--- src/rtl/mem_access_scheduler_pkg.sv ---
// mem_access_scheduler_pkg: FSM states, default parameters and the round-robin pick helper
package mem_sched_pkg;
  typedef enum logic [1:0] {IDLE, ISSUE, WAIT, ACK} msched_state_e;
  localparam int DEF_NUM_REQ = 4;
  localparam int DEF_AW = 8;
  localparam int DEF_DW = 8;
  localparam int DEF_MEM_LAT = 1;
  // first set bit of req scanning upward from ptr+1, wrapping modulo n
  function automatic int rr_next(input logic [7:0] req, input int ptr, input int n = DEF_NUM_REQ);
    int r;
    logic f;
    r = 0;
    f = 1'b0;
    for (int k = 1; k <= 8; k++) begin
      if (!f && k <= n && req[3'((ptr + k) % n)]) begin
        r = (ptr + k) % n;
        f = 1'b1;
      end
    end
    return r;
  endfunction
endpackage

--- src/rtl/mem_access_scheduler_if.sv ---
// mem_access_scheduler_if: requester and memory-port signals of the scheduler
interface mem_access_scheduler_if
  import mem_sched_pkg::*;
#(
  parameter int NUM_REQ = DEF_NUM_REQ,
  parameter int AW = DEF_AW,
  parameter int DW = DEF_DW
);
  logic [NUM_REQ-1:0] req;
  logic [NUM_REQ-1:0] req_rw;
  logic [NUM_REQ*AW-1:0] req_addr;
  logic [NUM_REQ*DW-1:0] req_wdata;
  logic [NUM_REQ-1:0] ack;
  logic [DW-1:0] rdata;
  logic busy;
  logic mem_valid;
  logic mem_rw;
  logic [AW-1:0] mem_addr;
  logic [DW-1:0] mem_wdata;
  logic [DW-1:0] mem_rdata;
  modport master (
    output req, req_rw, req_addr, req_wdata, mem_rdata,
    input ack, rdata, busy, mem_valid, mem_rw, mem_addr, mem_wdata
  );
  modport slave (
    input req, req_rw, req_addr, req_wdata, mem_rdata,
    output ack, rdata, busy, mem_valid, mem_rw, mem_addr, mem_wdata
  );
endinterface

--- src/rtl/mem_access_scheduler_rr_pick.sv ---
// mem_sched_rr_pick: combinational round-robin winner selection after the last granted index
module mem_sched_rr_pick
  import mem_sched_pkg::*;
#(
  parameter int NUM_REQ = DEF_NUM_REQ,
  localparam int IW = $clog2(NUM_REQ)
) (
  input  logic [NUM_REQ-1:0] req,
  input  logic [IW-1:0]      ptr,
  output logic [IW-1:0]      gnt_idx,
  output logic               any_req
);
  always_comb begin
    gnt_idx = IW'(rr_next(8'(req), int'(ptr), NUM_REQ));
    any_req = |req;
  end
endmodule

--- src/rtl/mem_access_scheduler.sv ---
// mem_access_scheduler: round-robin sharing of one single-port memory among NUM_REQ requesters.
// Define MEM_SCHED_STATS_EN to add saturating per-requester grant counters on grant_cnt.
module mem_access_scheduler
  import mem_sched_pkg::*;
#(
  parameter int NUM_REQ = DEF_NUM_REQ,
  parameter int AW = DEF_AW,
  parameter int DW = DEF_DW,
  parameter int MEM_LAT = DEF_MEM_LAT
) (
  input logic clk,
  input logic reset,
`ifdef MEM_SCHED_STATS_EN
  output logic [NUM_REQ*16-1:0] grant_cnt,
`endif
  mem_access_scheduler_if.slave bus
);
  localparam int IW = $clog2(NUM_REQ);
  localparam int LW = $clog2(MEM_LAT + 1);
  msched_state_e r_state;
  logic [IW-1:0] r_ptr;
  logic [IW-1:0] r_idx;
  logic [IW-1:0] w_gnt;
  logic [LW-1:0] r_cnt;
  logic [NUM_REQ-1:0] r_ack;
  logic [DW-1:0] r_rdata;
  logic [DW-1:0] r_wdata;
  logic [DW-1:0] w_wdata;
  logic [AW-1:0] r_addr;
  logic [AW-1:0] w_addr;
  logic r_busy;
  logic r_valid;
  logic r_rw;
  logic w_any;

  mem_sched_rr_pick #(.NUM_REQ(NUM_REQ)) u_pick (
    .req(bus.req),
    .ptr(r_ptr),
    .gnt_idx(w_gnt),
    .any_req(w_any)
  );

  always_comb begin
    w_addr = '0;
    w_wdata = '0;
    for (int i = 0; i < NUM_REQ; i++) begin
      w_addr = (IW'(i) == w_gnt) ? bus.req_addr[i*AW +: AW] : w_addr;
      w_wdata = (IW'(i) == w_gnt) ? bus.req_wdata[i*DW +: DW] : w_wdata;
    end
  end

  // mem_rw/mem_addr/mem_wdata double as the latched transaction fields
  always_ff @(posedge clk) begin
    if (reset) begin
      r_state <= IDLE;
      r_ptr <= IW'(NUM_REQ - 1);
      r_idx <= '0;
      r_cnt <= '0;
      r_ack <= '0;
      r_rdata <= '0;
      r_busy <= 1'b0;
      r_valid <= 1'b0;
      r_rw <= 1'b0;
      r_addr <= '0;
      r_wdata <= '0;
    end else begin
      r_ack <= '0;
      r_valid <= 1'b0;
      case (r_state)
        IDLE: if (w_any) begin
          r_state <= ISSUE;
          r_idx <= w_gnt;
          r_rw <= bus.req_rw[w_gnt];
          r_addr <= w_addr;
          r_wdata <= w_wdata;
          r_valid <= 1'b1;
          r_busy <= 1'b1;
        end
        ISSUE: if (r_rw) begin
          r_state <= WAIT;
          r_cnt <= LW'(MEM_LAT);
        end else begin
          r_state <= ACK;
          r_ack <= NUM_REQ'(1) << r_idx;
        end
        WAIT: if (r_cnt == LW'(1)) begin
          r_rdata <= bus.mem_rdata;
          r_state <= ACK;
          r_ack <= NUM_REQ'(1) << r_idx;
        end else begin
          r_cnt <= r_cnt - LW'(1);
        end
        ACK: begin
          r_ptr <= r_idx;
          r_busy <= 1'b0;
          r_state <= IDLE;
        end
        default: r_state <= IDLE;
      endcase
    end
  end

`ifdef MEM_SCHED_STATS_EN
  always_ff @(posedge clk) begin
    if (reset) begin
      grant_cnt <= '0;
    end else if (r_state == ACK) begin
      for (int i = 0; i < NUM_REQ; i++) begin
        if (IW'(i) == r_idx && grant_cnt[i*16 +: 16] != 16'hFFFF) grant_cnt[i*16 +: 16] <= grant_cnt[i*16 +: 16] + 16'd1;
      end
    end
  end
`endif

  assign bus.ack = r_ack;
  assign bus.rdata = r_rdata;
  assign bus.busy = r_busy;
  assign bus.mem_valid = r_valid;
  assign bus.mem_rw = r_rw;
  assign bus.mem_addr = r_addr;
  assign bus.mem_wdata = r_wdata;
endmodule

--- src/flat_wrapper.sv ---
// flat-port wrapper written by rule: the top's interface ports become plain ports
module mem_access_scheduler_flat import mem_sched_pkg::*;
#(
  parameter int NUM_REQ = DEF_NUM_REQ,
  parameter int AW = DEF_AW,
  parameter int DW = DEF_DW,
  parameter int MEM_LAT = DEF_MEM_LAT
)
  (clk, reset, bus_req, bus_req_rw, bus_req_addr, bus_req_wdata, bus_mem_rdata, bus_ack, bus_rdata, bus_busy, bus_mem_valid, bus_mem_rw, bus_mem_addr, bus_mem_wdata);
  mem_access_scheduler_if #(.NUM_REQ(NUM_REQ), .AW(AW), .DW(DW)) bus_i ();
  input logic clk;
  input logic reset;
  input wire logic [$bits(bus_i.req)-1:0] bus_req;
  input wire logic [$bits(bus_i.req_rw)-1:0] bus_req_rw;
  input wire logic [$bits(bus_i.req_addr)-1:0] bus_req_addr;
  input wire logic [$bits(bus_i.req_wdata)-1:0] bus_req_wdata;
  input wire logic [$bits(bus_i.mem_rdata)-1:0] bus_mem_rdata;
  output wire logic [$bits(bus_i.ack)-1:0] bus_ack;
  output wire logic [$bits(bus_i.rdata)-1:0] bus_rdata;
  output wire logic [$bits(bus_i.busy)-1:0] bus_busy;
  output wire logic [$bits(bus_i.mem_valid)-1:0] bus_mem_valid;
  output wire logic [$bits(bus_i.mem_rw)-1:0] bus_mem_rw;
  output wire logic [$bits(bus_i.mem_addr)-1:0] bus_mem_addr;
  output wire logic [$bits(bus_i.mem_wdata)-1:0] bus_mem_wdata;
  assign bus_i.req = bus_req;
  assign bus_i.req_rw = bus_req_rw;
  assign bus_i.req_addr = bus_req_addr;
  assign bus_i.req_wdata = bus_req_wdata;
  assign bus_i.mem_rdata = bus_mem_rdata;
  assign bus_ack = bus_i.ack;
  assign bus_rdata = bus_i.rdata;
  assign bus_busy = bus_i.busy;
  assign bus_mem_valid = bus_i.mem_valid;
  assign bus_mem_rw = bus_i.mem_rw;
  assign bus_mem_addr = bus_i.mem_addr;
  assign bus_mem_wdata = bus_i.mem_wdata;
  mem_access_scheduler #(.NUM_REQ(NUM_REQ), .AW(AW), .DW(DW), .MEM_LAT(MEM_LAT)) u_core (.clk(clk), .reset(reset), .bus(bus_i));
endmodule
--- config.mk ---
export PLATFORM = ihp-sg13g2
export DESIGN_NAME = mem_access_scheduler_flat
export DESIGN_NICKNAME = d
export VERILOG_FILES = /design/src/rtl/mem_access_scheduler_pkg.sv /design/src/rtl/mem_access_scheduler_if.sv /design/src/rtl/mem_access_scheduler_rr_pick.sv /design/src/rtl/mem_access_scheduler.sv /design/src/flat_wrapper.sv
export SDC_FILE = /design/constraint.sdc
export NUM_CORES = 1
export LEC_CHECK = 0
export ABC_AREA = 1
export BUFFER_PORTS_ARGS = -buffer_cell sg13g2_buf_2
export CAP_MARGIN = 40
export CORE_AREA = 24 24 124 127
export CTS_BUF_LIST = sg13g2_buf_16
export CTS_CLUSTER_DIAMETER = 200
export DETAILED_ROUTE_END_ITERATION = 8
export DIE_AREA = 0 0 148 151
export HOLD_SLACK_MARGIN = 0.08
export PLACE_DENSITY_LB_ADDON = 0.08
export SKIP_CTS_REPAIR_TIMING = 1
export SYNTH_ARGS = -nofsm -noshare
export SYNTH_HDL_FRONTEND = slang
export SYNTH_HIERARCHICAL = 1
export SYNTH_SLANG_ARGS = --single-unit
--- constraint.sdc ---
create_clock -name clk -period 1.4 [get_ports clk]
set_input_delay 0.07 -clock clk [delete_from_list [all_inputs] [get_ports clk]]
set_output_delay 0.07 -clock clk [all_outputs]
set_load 0.01 [all_outputs]
After elaboration in Yosys (flattened, before gate mapping) --
Index checks and enable logic that the tools add are counted.
Storage, ports and cells: word-level logic and storage cells 99, memory bits (read-only) 0, bits in registers 38, RAM bits 0, bits in latches 0, bits of input ports 82, memories 0, output and inout port bits 31
Cells by class: divide/modulo/power cells 0, add/sub/neg operators 5, multiply operators 0, $lt $le $gt $ge 5, bitwise logic cells 5, reductions and logical operators 21, eq/ne operators 9, shift-type cells 1, multiplexer cells 42
Operator list (number):
- $mux 8 | 8
- $lt 3x5->1 const B | 4
- $mux 1 | 17
- $bmux 1 s3 | 4
- $mux 2 | 6
- $reduce_and 2->1 | 5
- $reduce_or 2->1 | 5
- $mux 4 | 2
- $pmux 2 s4 | 1
- $pmux 4 s2 | 1
- $add 2x1->2 const B | 2
- $add 2x2->2 const B | 2
- $and 1x1->1 const A | 4
- $eq 2x2->1 const A | 2
- $eq 2x2->1 const B | 2
- $logic_not 2->1 | 2
- $ne 2x1->1 const B | 2
- $pmux 1 s2 | 2
- $reduce_bool 2->1 | 2
- $reduce_or 4->1 | 1
- $shl 1x2->4 const A | 1
- $logic_and 1x1->1 | 3
- $logic_not 1->1 | 3
- $lt 2x3->1 const B | 1
- 6 further kinds | 6

Logic depth before layout (Yosys ltp) --
Gate-level depths: netlist (run 1).
depth after elaboration 21, depth in mapped cells 16, depth with buffers taken out 15

Modules after synthesis --
The synthesis (run 1) kept the hierarchy.
Modules (own cells, without submodules):
- mem_access_scheduler | area an instance 4008.0 um^2, sequential area each 1861.6 um^2, cells an instance 285, instances 1
- mem_sched_rr_pick | area an instance 391.9 um^2, sequential area each 0.0 um^2, cells an instance 52, instances 1

Worst setup path before layout (run 1) --
No wires, ideal clock.
path kind register -> register, start point register u_core.r_ptr[0], end point register u_core.r_addr[1] (netlist: u_core/bus.mem_addr[1]), path slack 71 ps, period minus slack after synthesis 1329 ps, path buffers 2, data required time 1280 ps, setup time 120 ps, arrival time 1208 ps, stages on the path, launching flop included 14, path through dfrbpq_1 xnor2_1 nand2_2 o21ai_1 nor2_1 nand2_1 nand2_1 buf_8 nor2_2 buf_8 nand2_1 nand3_1 nor2_1 nor2_1
Between the ends: cells in the longest elaborated chain, start to end 21, elaborated cells between the ends (all ways) 45, those cells by class 4 x add/sub; 3 x eq/ne; 23 x mux; 4 x bitwise; 11 x reduce/logical
RTL lines:
- start: declaration | RTL line mem_access_scheduler.sv:21 | logic [IW-1:0] r_ptr;
- start signal: assignment | RTL line mem_access_scheduler.sv:56 | r_ptr <= IW'(NUM_REQ - 1);
- start signal: assignment | RTL line mem_access_scheduler.sv:94 | r_ptr <= r_idx;
- $add 2x1->2 | RTL line mem_access_scheduler_pkg.sv:15, mem_access_scheduler_pkg.sv:16
- $reduce_or 2->1 (no line)
- $and 1x1->1 (no line)
- $bmux 1 s3 | RTL line mem_access_scheduler_pkg.sv:15 | if (!f && k <= n && req[3'((ptr + k) % n)]) begin
- $mux 1 (not written as such) (2 in series) | RTL line mem_access_scheduler_pkg.sv:15
- $mux 1 | RTL line mem_access_scheduler_pkg.sv:15
- $logic_not 1->1 | RTL line mem_access_scheduler_pkg.sv:15
- $logic_and 1x1->1 | RTL line mem_access_scheduler_pkg.sv:15
- (+3 left out)
- $mux 1 | RTL line mem_access_scheduler_pkg.sv:15
- $logic_not 1->1 | RTL line mem_access_scheduler_pkg.sv:15
- $logic_and 1x1->1 | RTL line mem_access_scheduler_pkg.sv:15
- $mux 2 (*) | RTL line mem_access_scheduler_pkg.sv:15
- via u_core.w_gnt[0] | RTL line mem_access_scheduler.sv:23 | logic [IW-1:0] w_gnt;
- $logic_not 2->1 | RTL line mem_access_scheduler.sv:47 | w_addr = (IW'(i) == w_gnt) ? bus.req_addr[i*AW +: AW] : w_addr;
- $mux 8 (3 in series) | RTL line mem_access_scheduler.sv:47
- $mux 8 (*) | RTL line mem_access_scheduler.sv:47
- end signal: assignment | RTL line mem_access_scheduler.sv:74 | r_addr <= w_addr;
- end: declaration | RTL line mem_access_scheduler.sv:29 | logic [AW-1:0] r_addr;
Mark *: on every way through the listed nets, which the timed path passes. The rest lies on a longest branch. The select of a mux whose other input is x is not followed. A chain may end at the register's enable or synchronous reset.

Worst setup path after layout (run 1) --
start point register u_core.r_ptr[0], end point register u_core.r_wdata[5] (netlist: u_core/bus.mem_wdata[5])
Between the ends: cells in the longest elaborated chain, start to end 21, elaborated cells between the ends (all ways) 45, those cells by class 4 x add/sub; 3 x eq/ne; 23 x mux; 4 x bitwise; 11 x reduce/logical
RTL lines:
- $add 2x1->2 | RTL line mem_access_scheduler_pkg.sv:15, mem_access_scheduler_pkg.sv:16
- $reduce_or 2->1 (no line)
- $and 1x1->1 (no line)
- $bmux 1 s3 | RTL line mem_access_scheduler_pkg.sv:15
- $mux 1 (not written as such) (2 in series) | RTL line mem_access_scheduler_pkg.sv:15
- $mux 1 | RTL line mem_access_scheduler_pkg.sv:15
- $logic_not 1->1 | RTL line mem_access_scheduler_pkg.sv:15
- $logic_and 1x1->1 | RTL line mem_access_scheduler_pkg.sv:15
- (+3 left out)
- $mux 1 | RTL line mem_access_scheduler_pkg.sv:15
- $logic_not 1->1 | RTL line mem_access_scheduler_pkg.sv:15
- $logic_and 1x1->1 | RTL line mem_access_scheduler_pkg.sv:15
- $mux 2 (*) | RTL line mem_access_scheduler_pkg.sv:15
- via u_core.w_gnt[0] | RTL line mem_access_scheduler.sv:23
- $logic_not 2->1 | RTL line mem_access_scheduler.sv:48 | w_wdata = (IW'(i) == w_gnt) ? bus.req_wdata[i*DW +: DW] : w_wdata;
- $mux 8 (3 in series) | RTL line mem_access_scheduler.sv:48
- $mux 8 (*) | RTL line mem_access_scheduler.sv:48
- end signal: assignment | RTL line mem_access_scheduler.sv:75 | r_wdata <= w_wdata;
- end: declaration | RTL line mem_access_scheduler.sv:27 | logic [DW-1:0] r_wdata;
Marked as above.

==> results of run 1 <==
-- sequential cells by signal (all words and copies together), names as in the netlist, 2 cells and up --
| signal | count |
|---|---|
| u_core/r_ptr | 2 |
| u_core/r_state | 2 |
| u_core/bus.ack | 4 |
| u_core/r_idx | 2 |
| u_core/bus.rdata | 8 |
| u_core/bus.mem_addr | 8 |
| u_core/bus.mem_wdata | 8 |
-- stage by stage --
stage	power, mW	utilization (%)
detailed placement	2.95	59.4
floorplan	2.54	-
finish	4.36	65.7
CTS	4.26	63.7
global route	4.60	65.7
global placement	2.93	59.4
-- routing by layer --
layer / track usage, % / vias to the layer above / share of wire, %
Metal4: 0.127 / 0 / 1.9
Metal2: 17.7 / 1138 / 55
Metal5: 0 / - / 0
Metal3: 11.2 / 40 / 43
Metal1: - / 1469 / -
-- worst min-delay path, cell delays in order --
cell	delay, ns
buf_2	0.06
nor2_1	0.06
nor3_1	0.04
-- area by class of cell --
cell class / instances / area, um^2
tie cells: 38 / 276
inverters: 37 / 227
clock buffers: 9 / 408
clock inverters: 2 / 10.9
flip-flops and latches: 38 / 1860
multi-input cells: 246 / 2140
repair buffers: 161 / 1520
fillers: 550 / 3360
-- path summary, 6_finish.rpt --
path               startpoint                      end  slack, ns
max           u_core/r_ptr[0]  u_core/bus.mem_wdata[5]     -0.007
min          bus_mem_rdata[1]      u_core/bus.rdata[1]        0.1
max reg2reg   u_core/r_ptr[0]  u_core/bus.mem_wdata[5]     -0.007
min reg2reg   u_core/r_idx[1]        u_core/bus.ack[2]       0.29
-- kinds of logic after synthesis --
group	Yosys count	synth area share, %
xor gates and xnor gates	1	0.330
DFF	38	42.3
other	1	0.165
and+or+nand+nor	200	37.2
buffers and inverters	52	10.6
AOI/OAI and AO/OA	45	9.36
-- cell usage after synthesis --
master / number / share of area [%]
nor2_1: 61 / 10
nand3_1: 54 / 11
nand2_1: 52 / 8.6
dfrbpq_1: 38 / 42
o21ai_1: 36 / 7.4
inv_1: 32 / 4.0
nor3_1: 11 / 2.3
nor2b_1: 10 / 2.1
a21oi_1: 8 / 1.6
buf_8: 8 / 4.3
nand2_2: 5 / 1.2
inv_2: 4 / 0.66
buf_1: 3 / 0.49
buf_2: 3 / 0.62
nor2_2: 3 / 0.74
nand2b_1: 2 / 0.41
nor3_2: 2 / 0.74
a21o_1: 1 / 0.29
buf_4: 1 / 0.33
inv_4: 1 / 0.25
tiehi: 1 / 0.16
xnor2_1: 1 / 0.33
-- where the power goes --
group / switching (mW) / internal (mW) / total, mW
logic: 0.688 / 0.591 / 1.28
clock network: 0.350 / 0.936 / 1.29
registers: 0.0752 / 1.72 / 1.79
total: 1.11 / 3.25 / 4.36
==> results.toml, run 1 <==
[timing]
worst_max_slew_margin_expressed_relative_to_the_limit_pct = 91.9
finalSetupTns_ns = -0.00688
timing.final.crit_share_pct = 100
hold_viol_final = 0
unrepaired_setup_endpoints_after_global_routing = "yes"
min_period_ns = 1.41
max_freq_mhz = 711
setup_viol = 2
timing.hold.ws_ns = 0.0994
timing.final.max_slew_violations = 0
drv_fanout = 0
tightest_slew_ns = 0.203
post-route-worst-setup-slack_ns = -0.00665
fin_worst_skew_ns = 0.00122

[final_layout]
layoutNonFillerInstCount = 531
layout-drive-gt1-share_pct = 33.9
final_cell_mix = "124 x buf_2, 57 x nor2_1, 54 x nand3_1"
layout.cell_area.non_filler_um2 = 6450
nNetsFinal = 613
area.growth.synth_to_final_pct = 46.6
layout.cells.most_common = "buf_2"
antennaDiodeCount = 0

[die]
row_count = 26
io_pins = 113
core_um2 = 9810
die-area_um2 = 22300
floorplan.die.width_um = 148
dieHeight_um = 151
initial_standard_cell_utilization_of_the_core_pct = 44.8
well_tap_count = 0

[detailed_routing]
finalWirelength_um = 11700
drtIter0Drc = 149
routed_via_density = 4.98
wl_metal4_um = 222
drt-pass1-iter-count = 4
drc = 0
post_drt_wl_per_cell_um = 22.0
metal3WireLength_um = 5060
wl_metal2_um = 6380
num_vias = 2647
number_of_nets_still_failing_antenna_checks_after_routing = 0

[critical_path]
ff2ff_path_depth = 14
crit_path_end_kind = "flop"
worst_setup_path_start_kind = "flop"
crit_path_max_fanout = 8
crit_path_top_delay_cell = "dfrbpq_2"
critical_path.most_common_cell = "nand2_2"
worstSetupPathType = "reg -> reg"
crit_chain = "xnor2_1 -> buf_2 -> nand2_2 -> o21ai_1 -> nor2_1 -> nand2_2 -> nand2_2 -> buf_8 -> inv_4 -> nand2_2 -> buf_2 -> o21ai_1 -> nor2_1 -> nor2_1"
cp_slowest_stage_delay_ns = 0.23
worstPathBufferInverterCount = 4
worst_ep_arrival_time_ns = 1.44
crit_required_ns = 1.43
path_depth = 14
crit_family = "simple AND/OR/NAND/NOR gates"

[placed_design]
post-dp-hpwl_um = 9660
detailed_place.area_um2 = 5830
buffer_ports.inserted = 112
place.detailed.instances = 515
place.gp.congestion = 0.579
place_ws_ns = -0.114

[logic_synthesis]
yosys_warnings = 5
synth.yosys.seq_area_share_pct = 42.3
syn_area_per_cell_um2 = 13.1
combined_area_of_all_synthesized_cells_um2 = 4400
synthesis.instances = 337
ys_seq_elements = 38
synth.lib_cells_used.distinct = 22

[global_routing]
global_route.usage.total_pct = 7.06
antenna_found_initial = 0
grt_first_pass_wirelength_um = 17200
first_global_vias = 2761
grt_start_max_net_pins = 9
gr-total-overflow = 0

[clocking]
clkLatencyLatePin_ns = 0.16
clock_tree.root_cell = "buf_16"
tritoncts = "built"
clock_tree.htree_level_count = 3
clockBufferDepth = 2
numCtsBuffers = 9
tritoncts_num_sinks = 38
cts.reportedPaths.clkPinSlew_ns = 0.02

[power_and_ir_drop]
vdd.ir_drop.worst_v = 0.00502
power_density_nw_per_um2 = 676
power_leakage_nw = 252

[outcome]
run_status = "complete, but fails checks"
failed_checks = "setup timing"

[worst_hold_path]
holdCritPathClass = "in -> reg"
timing.hold.worst_path_depth = 3

[flow_run]
cap_viol_max_count = 0
No activity file was read; power rests on OpenSTA's default activity.
==> run 2, diff against run 1 <==
--- a/config.mk
+++ b/config.mk
@@ -8,11 +8,11 @@
 export ABC_AREA = 1
 export BUFFER_PORTS_ARGS = -buffer_cell sg13g2_buf_2
 export CAP_MARGIN = 40
-export CORE_AREA = 24 24 124 127
+export CORE_AREA = 30 30 130 133
 export CTS_BUF_LIST = sg13g2_buf_16
 export CTS_CLUSTER_DIAMETER = 200
 export DETAILED_ROUTE_END_ITERATION = 8
-export DIE_AREA = 0 0 148 151
+export DIE_AREA = 0 0 160 163
 export HOLD_SLACK_MARGIN = 0.08
 export PLACE_DENSITY_LB_ADDON = 0.08
 export SKIP_CTS_REPAIR_TIMING = 1
==> results.toml, run 2 (synthesis gave the netlist of run 1 again) <==
[timing]
min_period_ns = 1.47
unrepaired_setup_endpoints_after_global_routing = "yes"
fin_worst_skew_ns = 0.00253
worst_max_slew_margin_expressed_relative_to_the_limit_pct = 91.3
max_freq_mhz = 683
post-route-worst-setup-slack_ns = -0.0651
timing.hold.ws_ns = 0.0970
drv_fanout = 0
finalSetupTns_ns = -0.602
setup_viol = 17
timing.final.crit_share_pct = 105
timing.final.max_slew_violations = 0
hold_viol_final = 0
tightest_slew_ns = 0.219

[global_routing]
gr-total-overflow = 0
grt_start_max_net_pins = 9
global_route.usage.total_pct = 6.19
antenna_found_initial = 0
first_global_vias = 2707
grt_first_pass_wirelength_um = 17700

[final_layout]
antennaDiodeCount = 0
nNetsFinal = 615
final_cell_mix = "121 x buf_2, 59 x nor2_1, 54 x nand3_1"
layout-drive-gt1-share_pct = 32.8
area.growth.synth_to_final_pct = 47.8
layoutNonFillerInstCount = 533
filler_instances = 583
layout.cells.most_common = "buf_2"

[critical_path]
timing.rr.end = "u_core/bus.mem_addr[6]"
r2r-start = "u_core/r_ptr[0]"
worst_ep_arrival_time_ns = 1.50
ff2ff_path_depth = 16
crit_path_max_fanout = 7
worst_setup_path_start_kind = "flop"
r2r_slack_ns = -0.07
crit_required_ns = 1.44
crit_path_end_kind = "flop"
worstSetupPathType = "reg -> reg"

[power_and_ir_drop]
power.share.clock_pct = 29.3
share_comb_of_total_power_pct = 30.1
vdd.ir_drop.worst_v = 0.00878
seqPwrFrac_pct = 40.5
p_int_mw = 3.30
switching_share_pct = 25.5
power.switching_mw = 1.13
power_leakage_nw = 267
power_density_nw_per_um2 = 681

[worst_hold_path]
holdCritPathClass = "in -> reg"
min_from = "bus_mem_rdata[4]"
min_to = "u_core/bus.rdata[4]"
timing.hold.worst_path_depth = 3

[die]
die-area_um2 = 26100
initial_standard_cell_utilization_of_the_core_pct = 43.4
io_pins = 113
floorplan.die.width_um = 160
row_count = 27
well_tap_count = 0
dieHeight_um = 163
core_um2 = 10100

[clocking]
clkLatencyLatePin_ns = 0.16
clock_tree.htree_level_count = 3
tritoncts_num_sinks = 38
numCtsBuffers = 9
clockBufferDepth = 2
cts.reportedPaths.clkPinSlew_ns = 0.02
tritoncts = "built"
clock_tree.root_cell = "buf_16"

[outcome]
run_status = "complete, but fails checks"
failed_checks = "setup timing"

[detailed_routing]
num_vias = 2613
number_of_nets_still_failing_antenna_checks_after_routing = 0
finalWirelength_um = 12100
routed_via_density = 4.90
post_drt_wl_per_cell_um = 22.6
drt-pass1-iter-count = 4
drc = 0
drtIter0Drc = 110

[placed_design]
place.gp.congestion = 0.561
place.detailed.instances = 513
buffer_ports.inserted = 112
post-dp-hpwl_um = 10000
place_ws_ns = -0.0896

[flow_run]
cap_viol_max_count = 0
-- run 2: worst max-delay path by stage --
stage	from	end	slack, ns	depth (start not counted)
2_1_floorplan	u_core/r_ptr[0]	u_core/bus.mem_addr[1]	0.07	13
3_3_place_gp	u_core/r_ptr[0]	u_core/bus.mem_wdata[0]	-0.06	16
3_5_place_dp	u_core/r_ptr[0]	u_core/bus.mem_rw	-0.09	15
4_1_cts	u_core/r_ptr[0]	u_core/bus.mem_wdata[3]	-0.12	15
5_1_grt	u_core/r_ptr[0]	u_core/bus.mem_rw	-0.18	15
6_report	u_core/r_ptr[0]	u_core/bus.mem_addr[6]	-0.07	16
-- run 2: layer usage --
metal / share of wire, % / global-route usage, % / wire, um
Metal5: 0 / 0 / 0
Metal4: 0.80 / 0 / 96
Metal3: 44 / 9.57 / 5250
Metal2: 56 / 16.0 / 6710
-- run 2: worst max-delay path, stage by stage (launching register included) --
cell and delay [ns]:
dfrbpq_2 0.24, xnor2_1 0.12, buf_2 0.13, buf_1 0.08, nor2_1 0.03, nor2b_1 0.06
nand2_1 0.05, nand2_1 0.05, nand2_2 0.06, buf_8 0.09, nor2_2 0.07, buf_8 0.10
buf_16 0.07, nand2_2 0.04, nand3_1 0.04, nor2_1 0.05, nor2_1 0.05
-- run 2: layout make-up --
class	count	area (um^2)	share of cell area [%]
sequential	38	1860	28.7
clock inverter	2	10.9	0.167
multi-input combinational	246	2120	32.6
tie	38	276	4.24
clock buffer	9	408	6.28
inverter	37	220	3.38
timing repair buffer	163	1600	24.6
-- run 2: power groups by stage --
| stage | Clock (mW) | Sequential (mW) | Combinational (mW) |
|---|---|---|---|
| final | 1.30 | 1.80 | 1.33 |
| after global routing | 1.36 | 1.81 | 1.48 |
| after CTS | 1.32 | 1.79 | 1.23 |
| after detailed placement | 0 | 1.80 | 1.23 |
| after global placement | 0 | 1.80 | 1.21 |
| after floorplan | 0 | 1.82 | 0.721 |
-- run 2: metrics by stage --
| stage | instance area (um^2) | total power [mW] | util [%] |
|---|---|---|---|
| final | 6500 | 4.43 | 64.1 |
| after global routing | 6500 | 4.65 | 64.1 |
| after CTS | 6310 | 4.34 | 62.2 |
| after detailed placement | 5890 | 3.03 | 58.1 |
| after global placement | 5890 | 3.01 | 58.1 |
| after floorplan | 4670 | 2.54 | - |
==> run 3, diff against run 2 <==
--- a/config.mk
+++ b/config.mk
@@ -5,14 +5,13 @@
 export SDC_FILE = /design/constraint.sdc
 export NUM_CORES = 1
 export LEC_CHECK = 0
-export ABC_AREA = 1
 export BUFFER_PORTS_ARGS = -buffer_cell sg13g2_buf_2
 export CAP_MARGIN = 40
-export CORE_AREA = 30 30 130 133
+export CORE_AREA = 30 30 126 129
 export CTS_BUF_LIST = sg13g2_buf_16
 export CTS_CLUSTER_DIAMETER = 200
 export DETAILED_ROUTE_END_ITERATION = 8
-export DIE_AREA = 0 0 160 163
+export DIE_AREA = 0 0 156 159
 export HOLD_SLACK_MARGIN = 0.08
 export PLACE_DENSITY_LB_ADDON = 0.08
 export SKIP_CTS_REPAIR_TIMING = 1
==> results.toml, run 3 <==
[global_routing]
grt_start_max_net_pins = 9
global_route.usage.total_pct = 5.55
grt_first_pass_wirelength_um = 14500
antenna_found_initial = 0
gr-total-overflow = 0
first_global_vias = 2013

[critical_path]
crit_path_end = "u_core/bus.mem_addr[5]"
ff2ff_path_depth = 8
worstSetupPathType = "reg -> reg"
crit_required_ns = 1.43
r2r-start = "u_core/r_ptr[1]"
crit_chain = "mux2_1 -> a22oi_1 -> o21ai_1 -> buf_8 -> buf_2 -> mux4_1 -> nand4_1 -> o21ai_1"
setup.worst_path.start = "u_core/r_ptr[1]"
critical_path.most_common_cell = "o21ai_1"
r2r_slack_ns = 0.13
crit_path_max_fanout = 7
worst_ep_arrival_time_ns = 1.30
worst_setup_path_start_kind = "flop"
timing.rr.end = "u_core/bus.mem_addr[5]"
crit_path_end_kind = "flop"
crit_path_top_delay_cell = "dfrbpq_2"
cp_slowest_stage_delay_ns = 0.21

[die]
well_tap_count = 0
dieHeight_um = 159
core_um2 = 9390
initial_standard_cell_utilization_of_the_core_pct = 42.2
io_pins = 113
die-area_um2 = 24800
floorplan.die.width_um = 156
row_count = 26

[timing]
finalSetupTns_ns = 0
fin_worst_skew_ns = 0.00297
hold_viol_final = 0
unrepaired_setup_endpoints_after_global_routing = "no"
timing.final.max_slew_violations = 0
timing.hold.ws_ns = 0.0773
post-route-worst-setup-slack_ns = 0.133
max_freq_mhz = 789
timing.final.crit_share_pct = 90.5
drv_fanout = 0
setup_viol = 0
worst_max_slew_margin_expressed_relative_to_the_limit_pct = 85.6
tightest_slew_ns = 0.361
min_period_ns = 1.27

[logic_synthesis]
synth.most_common_cell = "dfrbpq_1"
synth.cells.most_frequent = "38 x dfrbpq_1, 25 x o21ai_1, 24 x inv_1"
ys_seq_elements = 38
synthDominantCellAreaShare_pct = 47.0
synth_top_cells_by_area = "dfrbpq_1 47%, mux4_1 16%, o21ai_1 5.7%"
synth.yosys.seq_area_share_pct = 47.0
yosys_warnings = 5
combined_area_of_all_synthesized_cells_um2 = 3960
synthesis.instances = 195
synth_ff_type = "dfrbpq_1"
syn_area_per_cell_um2 = 20.3
post-synth-top-area-cell = "dfrbpq_1"
synth.lib_cells_used.distinct = 27

[clocking]
tritoncts_num_sinks = 38
numCtsBuffers = 9
clockBufferDepth = 2
clkLatencyLatePin_ns = 0.16
tritoncts = "built"
cts.reportedPaths.clkPinSlew_ns = 0.02
clock_tree.htree_level_count = 3
clock_tree.root_cell = "buf_16"

[power_and_ir_drop]
power_density_nw_per_um2 = 715
power_leakage_nw = 273
vdd.ir_drop.worst_v = 0.00360

[placed_design]
place.detailed.instances = 351
buffer_ports.inserted = 112
place.gp.congestion = 0.594
place_ws_ns = 0.103
post-dp-hpwl_um = 8550

[detailed_routing]
num_vias = 1806
drc = 0
drt-pass1-iter-count = 4
post_drt_wl_per_cell_um = 27.9
drtIter0Drc = 93
finalWirelength_um = 10100
wl_metal4_um = 53
metal3WireLength_um = 4880
routed_via_density = 4.99
number_of_nets_still_failing_antenna_checks_after_routing = 0
routed.top_layer = "Metal4"
wl_metal2_um = 5150

[final_layout]
antennaDiodeCount = 0
area.growth.synth_to_final_pct = 42.1
layoutNonFillerInstCount = 362
filler_instances = 511
layout-drive-gt1-share_pct = 36.2
layout.cells.most_common = "buf_2"
final_cell_mix = "116 x buf_2, 38 x tiehi, 37 x dfrbpq_1"
nNetsFinal = 444

[outcome]
run_status = "finished clean"

[worst_hold_path]
holdCritPathClass = "in -> reg"

[flow_run]
cap_viol_max_count = 0
## run 3: layout make-up
class,count,area (um^2),share of cell area (%)
clock inverter,2,10.9,0.194
clock buffer,9,408,7.26
timing repair buffer,135,1260,22.3
tie,38,276,4.90
sequential,38,1860,33.1
multi-input combinational,116,1680,29.9
inverter,24,131,2.32
## run 3: how the worst min path moves through the flow
stage | from | end | cells past startpoint
after floorplan | reset | u_core/bus.ack[0] | 1
after global placement | reset | u_core/r_cnt | 2
after detailed placement | reset | u_core/bus.busy | 2
after CTS | reset | u_core/r_cnt | 2
after global routing | reset | u_core/bus.busy | 2
final | reset | u_core/r_cnt | 2
## run 3: cell families after synthesis
family                    synth area share (%)
buffers and inverters                     10.4
AOI/OAI and AO/OA                         8.48
DFF                                       47.0
and+or+nand+nor                           13.1
muxes                                     20.5
xor gates and xnor gates                 0.367
other                                    0.183
## run 3: power breakdown
part	switching, mW	internal [mW]	total (mW)
Clock	0.352	0.936	1.29
Sequential	0.0776	1.74	1.82
Combinational	0.431	0.481	0.912
Total	0.861	3.16	4.02
## run 3: metrics by stage
stage | utilization (%) | power (mW) | area (um^2)
global route | 59.9 | 4.20 | 5620
floorplan | - | 2.47 | 4230
detailed placement | 55.4 | 2.76 | 5200
finish | 59.9 | 4.02 | 5620
CTS | 59.9 | 4.07 | 5620
global placement | 55.4 | 2.75 | 5200
## run 3: per-layer routing
metal   vias up  track usage (%)
Metal4        0                0
Metal3       10             9.48
Metal5        -                0
Metal2      745             13.0
Metal1     1051                -
## run 3: critical path, delay by kind of cell (launching register included)
family,cells,cell delay (ns)
mux,2,0.38
buf+inv,2,0.22
compound gates,3,0.22
flops,1,0.21
simple gates,1,0.11
